===== src/rtl/seven_seg_scanner.sv =====
// Four-digit common-anode seven-segment scanner: frame-synchronous snapshot,
// BCD decode, per-digit blink, decimal points and hour-tens zero suppression.
module seven_seg_scanner #(
   parameter int unsigned REFRESH_DIV = 100000,
   parameter int unsigned BLINK_DIV   = 25000000
) (
   input  logic        clk,
   input  logic        reset_n,
   input  logic [15:0] bcd_in,
   input  logic [3:0]  blink_mask,
   input  logic [3:0]  dp_mask,
   input  logic        lz_blank,
   output logic [3:0]  an,
   output logic [6:0]  seg,
   output logic        dp
);

   localparam int unsigned PRE_W = (REFRESH_DIV > 1) ? $clog2(REFRESH_DIV) : 1;
   localparam int unsigned BLK_W = (BLINK_DIV > 1) ? $clog2(BLINK_DIV) : 1;
   localparam logic [PRE_W-1:0] PRE_TC = PRE_W'(REFRESH_DIV - 1);
   localparam logic [BLK_W-1:0] BLK_TC = BLK_W'(BLINK_DIV - 1);

   logic [PRE_W-1:0] r_pre;
   logic [1:0]       r_idx;
   logic [BLK_W-1:0] r_blink_cnt;
   logic             r_blink_ph;
   logic [15:0]      r_snap_bcd;
   logic [3:0]       r_snap_blink;
   logic [3:0]       r_snap_dp;
   logic             r_snap_lz;
   logic [3:0]       r_an;
   logic [6:0]       r_seg;
   logic             r_dp;

   logic             w_pre_tc;
   logic [3:0]       w_v;
   logic             w_blank;
   logic [6:0]       w_seg;

   assign w_pre_tc = (r_pre == PRE_TC);

   // Digit value for the slot being scanned.
   always_comb begin
      w_v = r_snap_bcd[3:0];
      case (r_idx)
         2'd0: w_v = r_snap_bcd[3:0];
         2'd1: w_v = r_snap_bcd[7:4];
         2'd2: w_v = r_snap_bcd[11:8];
         2'd3: w_v = r_snap_bcd[15:12];
         default: w_v = r_snap_bcd[3:0];
      endcase
   end

   // First cycle of each slot is dark so the previous digit cannot ghost.
   assign w_blank = (r_pre == '0)
                  | (r_blink_ph & r_snap_blink[r_idx])
                  | ((r_idx == 2'd3) & r_snap_lz & (w_v == 4'd0));

   // Active-low gfedcba; non-BCD nibbles show a dash.
   always_comb begin
      w_seg = 7'b0111111;
      case (w_v)
         4'd0: w_seg = 7'b1000000;
         4'd1: w_seg = 7'b1111001;
         4'd2: w_seg = 7'b0100100;
         4'd3: w_seg = 7'b0110000;
         4'd4: w_seg = 7'b0011001;
         4'd5: w_seg = 7'b0010010;
         4'd6: w_seg = 7'b0000010;
         4'd7: w_seg = 7'b1111000;
         4'd8: w_seg = 7'b0000000;
         4'd9: w_seg = 7'b0010000;
         default: w_seg = 7'b0111111;
      endcase
   end

   always_ff @(posedge clk or negedge reset_n) begin
      if (!reset_n) begin
         r_pre <= '0;
         r_idx <= 2'd0;
      end else if (w_pre_tc) begin
         r_pre <= '0;
         r_idx <= r_idx + 2'd1;
      end else begin
         r_pre <= r_pre + PRE_W'(1);
      end
   end

   always_ff @(posedge clk or negedge reset_n) begin
      if (!reset_n) begin
         r_blink_cnt <= '0;
         r_blink_ph  <= 1'b0;
      end else if (r_blink_cnt == BLK_TC) begin
         r_blink_cnt <= '0;
         r_blink_ph  <= ~r_blink_ph;
      end else begin
         r_blink_cnt <= r_blink_cnt + BLK_W'(1);
      end
   end

   // Inputs are sampled only at the end of a frame to avoid tearing.
   always_ff @(posedge clk or negedge reset_n) begin
      if (!reset_n) begin
         r_snap_bcd   <= 16'h0000;
         r_snap_blink <= 4'h0;
         r_snap_dp    <= 4'h0;
         r_snap_lz    <= 1'b0;
      end else if (w_pre_tc && (r_idx == 2'd3)) begin
         r_snap_bcd   <= bcd_in;
         r_snap_blink <= blink_mask;
         r_snap_dp    <= dp_mask;
         r_snap_lz    <= lz_blank;
      end
   end

   always_ff @(posedge clk or negedge reset_n) begin
      if (!reset_n) begin
         r_an  <= 4'b1111;
         r_seg <= 7'b1111111;
         r_dp  <= 1'b1;
      end else begin
         r_an  <= w_blank ? 4'b1111 : ~(4'b0001 << r_idx);
         r_seg <= w_seg;
         r_dp  <= ~r_snap_dp[r_idx];
      end
   end

   assign an  = r_an;
   assign seg = r_seg;
   assign dp  = r_dp;

endmodule

===== config.mk =====
export PLATFORM = asap7
export DESIGN_NAME = seven_seg_scanner
export DESIGN_NICKNAME = d
export VERILOG_FILES = /design/src/rtl/seven_seg_scanner.sv
export SDC_FILE = /design/constraint.sdc
export NUM_CORES = 1
export LEC_CHECK = 0
export BUFFER_PORTS_ARGS = -buffer_cell BUFx4_ASAP7_75t_R
export CELL_PAD_IN_SITES_DETAIL_PLACEMENT = 1
export CELL_PAD_IN_SITES_GLOBAL_PLACEMENT = 1
export CORE_ASPECT_RATIO = 2
export CORE_MARGIN = 1
export CORE_UTILIZATION = 35
export CORNER = BC
export CTS_CLUSTER_SIZE = 8
export DETAILED_ROUTE_END_ITERATION = 12
export GPL_TIMING_DRIVEN = 1
export PLACE_DENSITY = 0.6
export SLEW_MARGIN = 15
export SYNTH_ARGS = -nofsm -noshare
export SYNTH_HDL_FRONTEND = slang
export SYNTH_SLANG_ARGS = --single-unit

===== constraint.sdc =====
# times in ps, capacitances in fF
create_clock -name clk -period 235 [get_ports clk]
set_input_delay 70.5 -clock clk [delete_from_list [all_inputs] [get_ports clk]]
set_output_delay 70.5 -clock clk [all_outputs]
set_load 1 [all_outputs]

; After elaboration in Yosys (flattened, before gate mapping)
; Memories as Yosys holds them, arrays and structs flattened. A register that Yosys moved wholly into a read port is not among the register bits.
; Cells that the tools add are included.
[classes]
n_mul = 0
bitwise_logic = 8
n_lt_le_gt_ge = 1
n_addsub = 3
n_mux = 8
div_mod_pow = 0
shifts = 1
n_reduce_logical = 5
n_eq_ne = 5
[op_table]
columns = cell, count
row1 = $add A25 B1 Y25 const B, 1
row2 = $eq A25 B25 Y1 const B, 1
row3 = $mux W25, 1
row4 = $add A17 B1 Y17 const B, 1
row5 = $eq A17 B17 Y1 const B, 1
row6 = $logic_not A17 Y1, 1
row7 = $mux W17, 1
row8 = $pmux W4 S4, 1
row9 = $bmux W1 S2, 2
row10 = $eq A2 B2 Y1 const B, 2
row11 = $logic_not A4 Y1, 1
row12 = $mux W4, 1
row13 = $not A4 Y4, 1
row14 = $shl A1 B2 Y4 const A, 1
row15 = $and A1 B1 Y1, 3
row16 = $lt A2 B3 Y1 const B, 1
row17 = $add A2 B1 Y2 const B, 1
row18 = $eq A2 B1 Y1 const B, 1
row19 = $logic_not A2 Y1, 1
row20 = $mux W1, 2
row21 = $not A1 Y1, 2
row22 = $or A1 B1 Y1, 2
row23 = $logic_and A1 B1 Y1, 1
row24 = $logic_not A1 Y1, 1
[totals]
mem_bits_ro = 112
memories = 1
out_inout_bits = 12
latchBits = 0
ram_bits = 0
ff_bits = 75
[mem_list]
columns = name, words, width, read_ports, rd_clocked_by_memory_dff, wr, line
row1 = (name not given), 16, 7, 1, 1, 0, 62  ; case (w_v)

; Logic depth before layout (Yosys ltp)
; Gate-level depths: netlist of run 1.
[depth]
word_depth = 6
ltp_mapped = 7

; Worst setup path after synthesis of run 1
; OpenSTA, ideal clock, no wires.
[synth_timing]
path_type = register to register
startpoint = reg r_pre[0]
endpoint = reg r_pre[15]
arrival_time_ps = 226.3
setup_time_ps = 14.5
stages_incl_launch_ff = 7
path_buffers = 1
path_slack_ps = -5.8
path_cell_list = DFFASRHQNx1 -> OR5x1 -> BUFx6f -> OR4x2 -> OR5x1 -> XOR2x2 -> AND2x4
[synth_via]
elab_chain_cells = 2
[synth_lines]
columns = element, line
row1 = "start, declared", 23  ; logic [PRE_W-1:0] r_pre;
row2 = "start signal, assigned", 85  ; r_pre <= r_pre + PRE_W'(1);
row3 = $add A17 B1 Y17 or $eq A17 B17 Y1 (tied branches), "85, 40"
row4 = $mux W17 *, 81  ; end else if (w_pre_tc) begin
; Mark *: on every way between the ends. The rest lies on a longest branch, timed or not.
; A chain may end at the register's enable or synchronous reset.

; Worst setup path in the final report of run 1
[layout_timing]
startpoint = reg r_pre[4]
endpoint = reg r_snap_blink[0]
[layout_via]
elab_chain_cells = 2
[layout_lines]
columns = element, line
row1 = $eq A17 B17 Y1, 40  ; assign w_pre_tc = (r_pre == PRE_TC);
row2 = $logic_and A1 B1 Y1, 108  ; end else if (w_pre_tc && (r_idx == 2'd3)) begin
row3 = "end signal, assigned", 110  ; r_snap_blink <= blink_mask;
row4 = "end, declared", 28  ; logic [3:0] r_snap_blink;
; Every way passes these cells.

==> flow_metrics.env, run 1 <==
export IMPL_ys_seq_area_share_pct=53.2
export IMPL_h_tree_depth=3
export IMPL_reg2reg_from="r_pre[4]"
export IMPL_timing_critical_path_from_type="register"
export IMPL_finalWeightedCongestion=0.522
export IMPL_finalSetupTns_ps=0
export IMPL_grt_start_max_net_pins=47
export IMPL_standard_cell_row_count=67
export IMPL_grt_first_pass_wirelength_um=1850
export IMPL_cts_hold_buffers=0
export IMPL_grt_overflow_total=0
export IMPL_post_cts_resize_count=0
export IMPL_ys_ff_latch=82
export IMPL_grt_util_all_layers_pct=6.47
export IMPL_critPathRequiredTime_ps=270
export IMPL_fill_cells=1019
export IMPL_dp_hpwl_um=887
export IMPL_fp_dieArea_um2=226
export IMPL_vias=3699
export IMPL_critical_path_max_fanout=16
export IMPL_buffer_ports_inserted=38
export IMPL_m3_length_um=670
export IMPL_m2_length_um=378
export IMPL_via_per_inst=5.66
export IMPL_worstHoldEndpoint="r_snap_bcd[6]"
export IMPL_areaGrowthSynthToFinish_pct=25.7
export IMPL_drcViolationCount=0
export IMPL_critical_path_reg2reg_endpoint="r_snap_blink[0]"
export IMPL_cap_viol_max_count=0
export IMPL_post_route_period_util_pct=97.3
export IMPL_synth_async_reset_ratio_pct=100
export IMPL_clk_pin_slew_ps=20
export IMPL_floorplan_die_width_um=11.1
export IMPL_synth_largest_type_area_fraction_pct=53.2
export IMPL_boundaryPins=39
export IMPL_antenna_left=0
export IMPL_yosys_warnings=1
export IMPL_slew_violations=0
export IMPL_cts_setup_buffers=0
export IMPL_achievable_frequency_mhz=4370
export IMPL_cell_area_after_layout_um2=73.4
export IMPL_netlist_area_um2=58.4
export IMPL_timing_hold_worst_start="bcd_in[6]"
export IMPL_rsz0062_at_grt="no"
export IMPL_worst_slew_pin_transition_ps=118
export IMPL_drt_pre_antenna_iters=2
export IMPL_cts_root_buf="BUFx4_ASAP7_75t_R"
export IMPL_synth_cell_type_count=31
export IMPL_hold_violations=0
export IMPL_cts_tree="built"
export IMPL_fin_skew_ps=3.57
export IMPL_first_iter_violations=88
export IMPL_worst_setup_path_type="register to register"
export IMPL_r2r_setup_slack_ps=6
export IMPL_slew_limit_headroom_pct=63.1
export IMPL_r2r_cells=6
export IMPL_preCtsSetupSlack_ps=11.1
export IMPL_grt_pass1_vias=3811
export IMPL_worstHoldPathType="input pin to register"
export IMPL_yosys_top_cells_count="DFFASRHQNx1_ASAP7_75t_R (82), NAND2x1_ASAP7_75t_R (41), INVx1_ASAP7_75t_R (30)"
export IMPL_final_nets=541
export IMPL_synth_area_leader_cell="DFFASRHQNx1_ASAP7_75t_R"
export IMPL_syn_avg_cell_area_um2=0.162
export IMPL_yosys_cell_count_top_type="DFFASRHQNx1_ASAP7_75t_R"
export IMPL_final_layout_size_suffix_gt1_share_pct=37.2
export IMPL_finalSetupViolations=0
export IMPL_number_of_buffers_created_by_cts=9
export IMPL_die_height_um=20.3
export IMPL_worst_setup_path_end_kind="register"
export IMPL_detail_route_wirelength_um=1120
export IMPL_hold_path_cell_count=2
export IMPL_clock_sinks=82
export IMPL_cts_max_path_buffers=2
export IMPL_postSynthCellCount=361
export IMPL_routedWlPerCell_um=1.71
export IMPL_worst_ir_drop_vdd_mv=3.30
export IMPL_layout_min_cycle_time_ps=229
export IMPL_dpl_instance_area_um2=71.8
export IMPL_critPathArrivalTime_ps=263
export IMPL_dominantRegCellSynth="DFFASRHQNx1_ASAP7_75t_R"
export IMPL_status="finished clean"
export IMPL_start_util_pct=35.6
export IMPL_fp_coreArea_um2=164
export IMPL_power_w=0.000664
export IMPL_power_per_cell_area_nw_per_um2=9050
export IMPL_power_leakage_nw=40.1
export IMPL_routed_wl_m4_um=32
export IMPL_finalWorstSetupSlack_ps=6.35
export IMPL_antennaDiodeCount=0
export IMPL_yosys_top_cells_area="DFFASRHQNx1_ASAP7_75t_R (53%), NAND2x1_ASAP7_75t_R (6.1%), XOR2x2_ASAP7_75t_R (5.5%), OA21x2_ASAP7_75t_R (5.1%), OAI21x1_ASAP7_75t_R (3.2%)"
export IMPL_insertion_delay_ps=48
-- stage by stage --
stage / cells / hold WS, ps / util (%)
global placement: 637 / 44.9 / 43.7
floorplan: 442 / 40.1 / -
CTS: 653 / 38.0 / 44.7
global route: 653 / 36.3 / 44.7
detailed placement: 637 / 44.6 / 43.7
finish: 653 / 39.8 / 44.7
-- registers in the layout, summed over array words and instances, names as in the netlist --
register	count
an	4
dp	1
r_blink_cnt	25
r_blink_ph	1
r_idx	2
r_pre	17
r_snap_bcd	16
r_snap_blink	4
r_snap_dp	4
r_snap_lz	1
seg	7
-- layer usage --
| layer | up-vias | GRT usage [%] | part of all wire [%] |
|---|---|---|---|
| M3 | 93 | 15.7 | 60 |
| M4 | 34 | 1.19 | 2.9 |
| M6 | 0 | 0 | 0 |
| M7 | - | 0 | 0 |
| M2 | 2130 | 11.6 | 34 |
| M1 | 1442 | - | - |
| M5 | 0 | 2.45 | 3.3 |
-- power by group --
part | internal (W) | switching, W
clock | 0.000127 | 0.000193
sequential | 0.000304 | 0
combinational | 0.0000146 | 0.0000258
total | 0.000445 | 0.000218
-- worst max-delay path by stage --
stage,start,to,slack (ps),cells after the start
floorplan,r_pre[1],r_pre[15],2,6
global placement,r_blink_cnt[2],r_blink_cnt[13],15,6
detailed placement,r_pre[4],r_snap_blink[0],11,6
CTS,r_pre[4],r_snap_blink[0],7,6
global route,r_pre[4],r_snap_dp[1],0.4,6
finish,r_pre[4],r_snap_blink[0],6,6
-- cells in the final DEF (no fill, tap or decap), drive strengths merged --
cell       instances
XNOR2              6
BUF               87
AO21               9
AND3              12
OA211             12
XOR2              20
OR4               10
AND2              16
TIEHI             82
DFFASRHQN         82
OA21              29
OR3               23
AND5               1
NAND3              1
INV               36
NOR2               9
OAI21             16
OR2               10
NOR3               2
OR5               10
NAND2             41
AND4               5
-- critical path, stage by stage, from the launching register on --
cell and delay, ps:
DFFASRHQNx1_ASAP7_75t_R 49, OR5x1_ASAP7_75t_R 40, OR5x1_ASAP7_75t_R 36, OR3x2_ASAP7_75t_R 31, BUFx3_ASAP7_75t_R 26, NAND2x1_ASAP7_75t_R 12
OA21x2_ASAP7_75t_R 17
-- layout make-up --
type                            instances  area, um^2  share of cell area, %
Clock inverter                          6       0.496                  0.676
Clock buffer                           10        1.09                   1.49
Inverter                               30        1.31                   1.79
Timing Repair Buffer                   77        7.46                   10.2
Tap cell                              134        3.91                   5.32
Sequential cell                        82        31.1                   42.4
Tie cell                               82        3.59                   4.89
Multi-Input combinational cell        232        24.4                   33.3
-- cell families after synthesis --
kind of cell / after synthesis / synth area share (%)
XOR/XNOR: 26 / 7.14
AND/OR/NAND/NOR: 140 / 22.7
buffers and inverters: 46 / 4.84
other: 1 / 0.0749
AO/OA/AOI/OAI: 66 / 12.0
flip-flops: 82 / 53.2
Note: power is estimated with default switching activity, not from simulation.
==> run 2, diff against run 1 <==
CAP_MARGIN = 20   (was not set)
GPL_TIMING_DRIVEN = 0   (was 1)
SETUP_SLACK_MARGIN = 30.0   (was not set)
==> run 2 against run 1 <==
Final cell count up 3.2%. Critical endpoint is now r_snap_blink[3]. First-iteration DRC count down 22%. Wire length up 7.5%. Count of clock-buffer cells in the layout up 3. Via count up 2.7%. Highest routed layer unchanged.
==> flow_metrics.env, run 2 (synthesis gave the netlist of run 1 again) <==
export IMPL_status="finished clean"
export IMPL_worst_setup_path_end_kind="register"
export IMPL_grt_start_max_net_pins=83
export IMPL_m3_length_um=757
export IMPL_power_leakage_nw=47.7
export IMPL_power_w=0.000705
export IMPL_cap_viol_max_count=0
export IMPL_fin_worst_hold_slack_ps=40.2
export IMPL_fp_coreArea_um2=164
export IMPL_layout_min_cycle_time_ps=231
export IMPL_fin_skew_ps=3.23
export IMPL_boundaryPins=39
export IMPL_antennaDiodeCount=0
export IMPL_standard_cell_row_count=67
export IMPL_layout_common_cells="DFFASRHQNx1_ASAP7_75t_R (82), TIEHIx1_ASAP7_75t_R (82), BUFx4_ASAP7_75t_R (47)"
export IMPL_drt_pre_antenna_iters=4
export IMPL_clk_pin_slew_ps=19
export IMPL_number_of_buffers_created_by_cts=9
export IMPL_r2r_setup_slack_ps=4
export IMPL_number_of_flip_flops_under_the_largest_register_name=25
export IMPL_worstPathCellList="OR5x1, BUFx6f, OR5x1, OR3x2, BUFx6f, NAND2x1, OA21x2"
export IMPL_fill_cells=1029
export IMPL_vias=3799
export IMPL_utilization_of_the_core_after_routing_pct=47.4
export IMPL_worst_ir_drop_vdd_mv=2.79
export IMPL_achievable_frequency_mhz=4340
export IMPL_slew_violations=0
export IMPL_cts_tree="built"
export IMPL_routed_wl_m4_um=37
export IMPL_first_iter_violations=69
export IMPL_grt_pass1_vias=3960
export IMPL_areaGrowthSynthToFinish_pct=33.2
export IMPL_timing_hold_worst_start="bcd_in[7]"
export IMPL_critical_path_max_fanout=7
export IMPL_worstHoldPathType="input pin to register"
export IMPL_cts_max_path_buffers=2
export IMPL_clock_sinks=82
export IMPL_max_stage_delay_ps=46
export IMPL_launching_instance_or_port_of_the_critical_path="r_pre[0]"
export IMPL_final_layout_size_suffix_gt1_share_pct=43.7
export IMPL_via_per_inst=5.64
export IMPL_cts_root_buf="BUFx4_ASAP7_75t_R"
export IMPL_routed_top_layer="M5"
export IMPL_slew_limit_headroom_pct=31.7
export IMPL_r2r_cells=7
export IMPL_start_util_pct=35.6
export IMPL_worst_slew_pin_transition_ps=219
export IMPL_grt_first_pass_wirelength_um=1970
export IMPL_finalWeightedCongestion=0.493
export IMPL_routedWlPerCell_um=1.78
export IMPL_worst_setup_path_type="register to register"
export IMPL_antenna_left=0
export IMPL_timing_critical_path_from_type="register"
export IMPL_grt_overflow_total=0
export IMPL_h_tree_depth=3
export IMPL_critPathArrivalTime_ps=266
export IMPL_grt_util_all_layers_pct=6.94
export IMPL_fp_dieArea_um2=226
export IMPL_hold_violations=0
export IMPL_post_route_period_util_pct=98.1
export IMPL_die_height_um=20.3
export IMPL_reg2reg_from="r_pre[0]"
export IMPL_critical_path_reg2reg_endpoint="r_snap_blink[3]"
export IMPL_crit_end="r_snap_blink[3]"
export IMPL_critPathRequiredTime_ps=271
export IMPL_finalSetupViolations=0
export IMPL_insertion_delay_ps=48
export IMPL_power_per_cell_area_nw_per_um2=9060
export IMPL_final_nets=562
export IMPL_m2_length_um=373
export IMPL_registers_top_by_ff_count="r_blink_cnt"
export IMPL_floorplan_die_width_um=11.1
export IMPL_largestRegisters="r_blink_cnt (25), r_pre (17), r_snap_bcd (16)"
export IMPL_drcViolationCount=0
export IMPL_rsz0062_at_grt="yes"
export IMPL_detail_route_wirelength_um=1200
export IMPL_worst_path_max_delay_cell="DFFASRHQNx1_ASAP7_75t_R"
export IMPL_buffer_ports_inserted=38
export IMPL_cts_hold_buffers=0
export IMPL_dp_hpwl_um=864
==> run 2: final cells by class <==
cell class	count	area, um^2	share of cell area, %
Clock inverter	3	0.233	0.300
Clock buffer	13	1.63	2.10
Multi-Input combinational cell	232	25.6	33.0
Tap cell	134	3.91	5.02
Tie cell	82	3.59	4.61
Buffer	16	1.82	2.34
Inverter	30	1.33	1.71
Sequential cell	82	31.1	40.0
Timing Repair Buffer	82	8.54	11.0
==> run 2: how the worst min path moves through the flow <==
| stage | slack [ps] | endpoint | cells after the start |
|---|---|---|---|
| finish | 40 | r_snap_bcd[7] | 2 |
| global route | 36 | r_snap_lz | 2 |
| CTS | 38 | r_snap_bcd[7] | 2 |
| detailed placement | 43 | r_blink_cnt[0] | 0 |
| global placement | 43 | r_blink_cnt[0] | 0 |
| floorplan | 40 | r_blink_cnt[0] | 0 |
==> run 2: routing by layer <==
layer / global-route usage [%] / vias up
M3: 17.5 / 86
M1: - / 1484
M5: 2.36 / 0
M4: 1.47 / 33
M6: 0 / 0
M2: 11.6 / 2196
M7: 0 / -
==> run 2: critical path: cells and delay by family (launching register included) <==
family | cells | cell delay [ps]
AO/OA/AOI/OAI | 1 | 16
AND/OR/NAND/NOR | 4 | 114
flip-flops | 1 | 46
buffers and inverters | 2 | 37
==> run 2: through the flow <==
stage / setup TNS [ps] / worst slack, ps / area [um^2] / cells
after floorplan: 0 / 3.00 / 62.1 / 442
after CTS: 0 / 6.08 / 76.1 / 666
after detailed placement: -286 / -11.7 / 69.8 / 614
after global routing: 0 / 0.819 / 77.8 / 674
final: 0 / 4.42 / 77.8 / 674
after global placement: -225 / -9.53 / 69.8 / 614
==> run 2: what timing repair did <==
action / 4_1_cts / 5_1_grt
endpoints found under the hold margin: 0 / 0
setup buffers: 34 / 8
cloned: 2 / 0
pin swaps: 19 / 10
resized for setup: 27 / 16
setup endpoints to repair: 54 / 50
==> run 2: report_power, final <==
part           switching, W   total, W  internal [W]
Clock              0.000181   0.000361      0.000180
Combinational     0.0000255  0.0000388     0.0000132
Sequential                0   0.000305      0.000305
==> run 3, diff against run 2 <==
REMOVE_ABC_BUFFERS = 1   (was not set)
==> run 3 against run 2 <==
Non-clock buffer count shrank 6. Utilization shrank 1.2 points. Final cell count decreased by 0.45%. Via count rose by 1.4%. Global-route usage down 0.28 points. Clock skew up 0.55 ps. Cell area fell by 2.5%. Register-to-register slack barely moved. Total power down 5.0%.
==> flow_metrics.env, run 3 (synthesis gave the netlist of run 1 again) <==
export IMPL_status="finished clean"
export IMPL_critical_path_max_fanout=8
export IMPL_p_sw_w=0.000212
export IMPL_cts_max_path_buffers=2
export IMPL_standard_cell_row_count=67
export IMPL_floorplan_die_width_um=11.1
export IMPL_m3_length_um=686
export IMPL_cap_viol_max_count=0
export IMPL_start_util_pct=35.6
export IMPL_antenna_left=0
export IMPL_layout_common_cells="DFFASRHQNx1_ASAP7_75t_R (82), TIEHIx1_ASAP7_75t_R (82), BUFx4_ASAP7_75t_R (47)"
export IMPL_preCtsSetupSlack_ps=-75.5
export IMPL_hold_violations=0
export IMPL_slew_violations=0
export IMPL_worst_setup_path_type="register to register"
export IMPL_h_tree_depth=3
export IMPL_final_layout_size_suffix_gt1_share_pct=41.2
export IMPL_m2_length_um=398
export IMPL_largestRegisters="r_blink_cnt (25), r_pre (17), r_snap_bcd (16)"
export IMPL_worstHoldPathType="input pin to register"
export IMPL_critical_path_reg2reg_endpoint="r_snap_dp[0]"
export IMPL_cts_hold_buffers=0
export IMPL_dp_hpwl_um=731
export IMPL_clk_pin_slew_ps=20
export IMPL_post_route_period_util_pct=98.1
export IMPL_slew_limit_headroom_pct=44.4
export IMPL_insertion_delay_ps=49
export IMPL_power_per_cell_area_nw_per_um2=8830
export IMPL_registers_top_by_ff_count="r_blink_cnt"
export IMPL_power_report_internal_total_w=0.000458
export IMPL_launching_instance_or_port_of_the_critical_path="r_pre[1]"
export IMPL_power_leakage_nw=44.2
export IMPL_critPathRequiredTime_ps=270
export IMPL_crit_end="r_snap_dp[0]"
export IMPL_detail_route_wirelength_um=1170
export IMPL_routed_wl_m4_um=50
export IMPL_antennaDiodeCount=0
export IMPL_fin_skew_ps=3.78
export IMPL_finalWorstSetupSlack_ps=4.44
export IMPL_clockPowerShare_pct=48.8
export IMPL_die_height_um=20.3
export IMPL_fp_dieArea_um2=226
export IMPL_via_per_inst=5.74
export IMPL_fp_coreArea_um2=164
export IMPL_finalWeightedCongestion=0.521
export IMPL_rsz0062_at_grt="yes"
export IMPL_first_iter_violations=70
export IMPL_vias=3854
export IMPL_power_w=0.000670
export IMPL_r2r_setup_slack_ps=4
export IMPL_grt_util_all_layers_pct=6.65
export IMPL_final_nets=560
export IMPL_share_comb_of_total_power_pct=5.8
export IMPL_grt_pass1_vias=3898
export IMPL_layout_min_cycle_time_ps=231
export IMPL_timing_critical_path_from_type="register"
export IMPL_routedWlPerCell_um=1.74
export IMPL_critPathArrivalTime_ps=265
export IMPL_grt_overflow_total=0
export IMPL_worst_ir_drop_vdd_mv=2.53
export IMPL_achievable_frequency_mhz=4340
export IMPL_grt_start_max_net_pins=83
export IMPL_netSwitchingFraction_pct=31.7
export IMPL_fill_cells=1046
export IMPL_drt_pre_antenna_iters=3
export IMPL_fin_worst_hold_slack_ps=38.7
export IMPL_drcViolationCount=0
export IMPL_utilization_of_the_core_after_routing_pct=46.2
export IMPL_finalSetupViolations=0
export IMPL_worst_slew_pin_transition_ps=178
export IMPL_grt_first_pass_wirelength_um=1900
export IMPL_filler_free_cell_count_of_the_finished_design=671
export IMPL_areaGrowthSynthToFinish_pct=29.8
export IMPL_r2r_cells=6
export IMPL_number_of_buffers_created_by_cts=9
export IMPL_number_of_flip_flops_under_the_largest_register_name=25
export IMPL_cts_tree="built"
export IMPL_worst_setup_path_end_kind="register"
export IMPL_clock_sinks=82
export IMPL_buffer_ports_inserted=38
export IMPL_place_detailed_instances=598
export IMPL_cts_root_buf="BUFx4_ASAP7_75t_R"
export IMPL_reg2reg_from="r_pre[1]"
export IMPL_boundaryPins=39
export IMPL_pwr_share_seq_pct=45.5
-- run 3: through the flow --
stage	TNS, ps	area (um^2)
6_report	0	75.8
5_1_grt	0	75.8
4_1_cts	0	73.8
3_5_place_dp	-2030	68.2
3_3_place_gp	-1958	68.2
2_1_floorplan	-1125	60.4
-- run 3: repair_timing --
item                       CTS  global route
pin swaps                   20            19
gates resized for setup     15             7
setup endpoints to repair   64            44
setup buffers               35            18
cloned                       4             1
-- run 3: power by group through the flow --
stage	logic, W	registers (W)	clock network, W
after floorplan	0.0000115	0.000314	0
after global placement	0.0000383	0.000314	0
after detailed placement	0.0000384	0.000314	0
after CTS	0.0000385	0.000305	0.000334
after global routing	0.0000413	0.000304	0.000346
final	0.0000385	0.000305	0.000326
-- run 3: how the worst min path moves through the flow --
stage / cells after the start / endpoint / start
after global routing: 2 / r_snap_blink[1] / blink_mask[1]
after detailed placement: 0 / r_blink_cnt[0] / r_blink_cnt[0]
after floorplan: 0 / r_blink_cnt[0] / r_blink_cnt[0]
after CTS: 2 / r_snap_blink[1] / blink_mask[1]
final: 2 / r_snap_bcd[4] / bcd_in[4]
after global placement: 0 / r_blink_cnt[0] / r_blink_cnt[0]
-- run 3: layer usage --
metal | track usage [%] | part of all wire, % | vias up
M1 | - | - | 1487
M2 | 12.6 | 34 | 2213
M3 | 15.4 | 59 | 123
M4 | 1.49 | 4.3 | 31
M5 | 2.54 | 3.0 | 0
M6 | 0 | 0 | 0
M7 | 0 | 0 | -
-- run 3: worst max-delay path: stages, from the launching register on --
cell and delay (ps):
DFFASRHQNx1_ASAP7_75t_R 46, OR5x2_ASAP7_75t_R 46, OR5x2_ASAP7_75t_R 46, OR3x2_ASAP7_75t_R 30, BUFx6f_ASAP7_75t_R 18, NAND2x1_ASAP7_75t_R 9
OA21x2_ASAP7_75t_R 16
-- run 3: cell type report --
type / instances / area [um^2] / share of cell area (%)
clock buffer: 11 / 1.27 / 1.67
clock inverter: 4 / 0.321 / 0.423
inverter: 30 / 1.33 / 1.75
multi-input combinational: 236 / 25.3 / 33.4
sequential: 82 / 31.1 / 41.0
tap: 134 / 3.91 / 5.15
tie: 82 / 3.59 / 4.73
timing repair buffer: 92 / 9.03 / 11.9
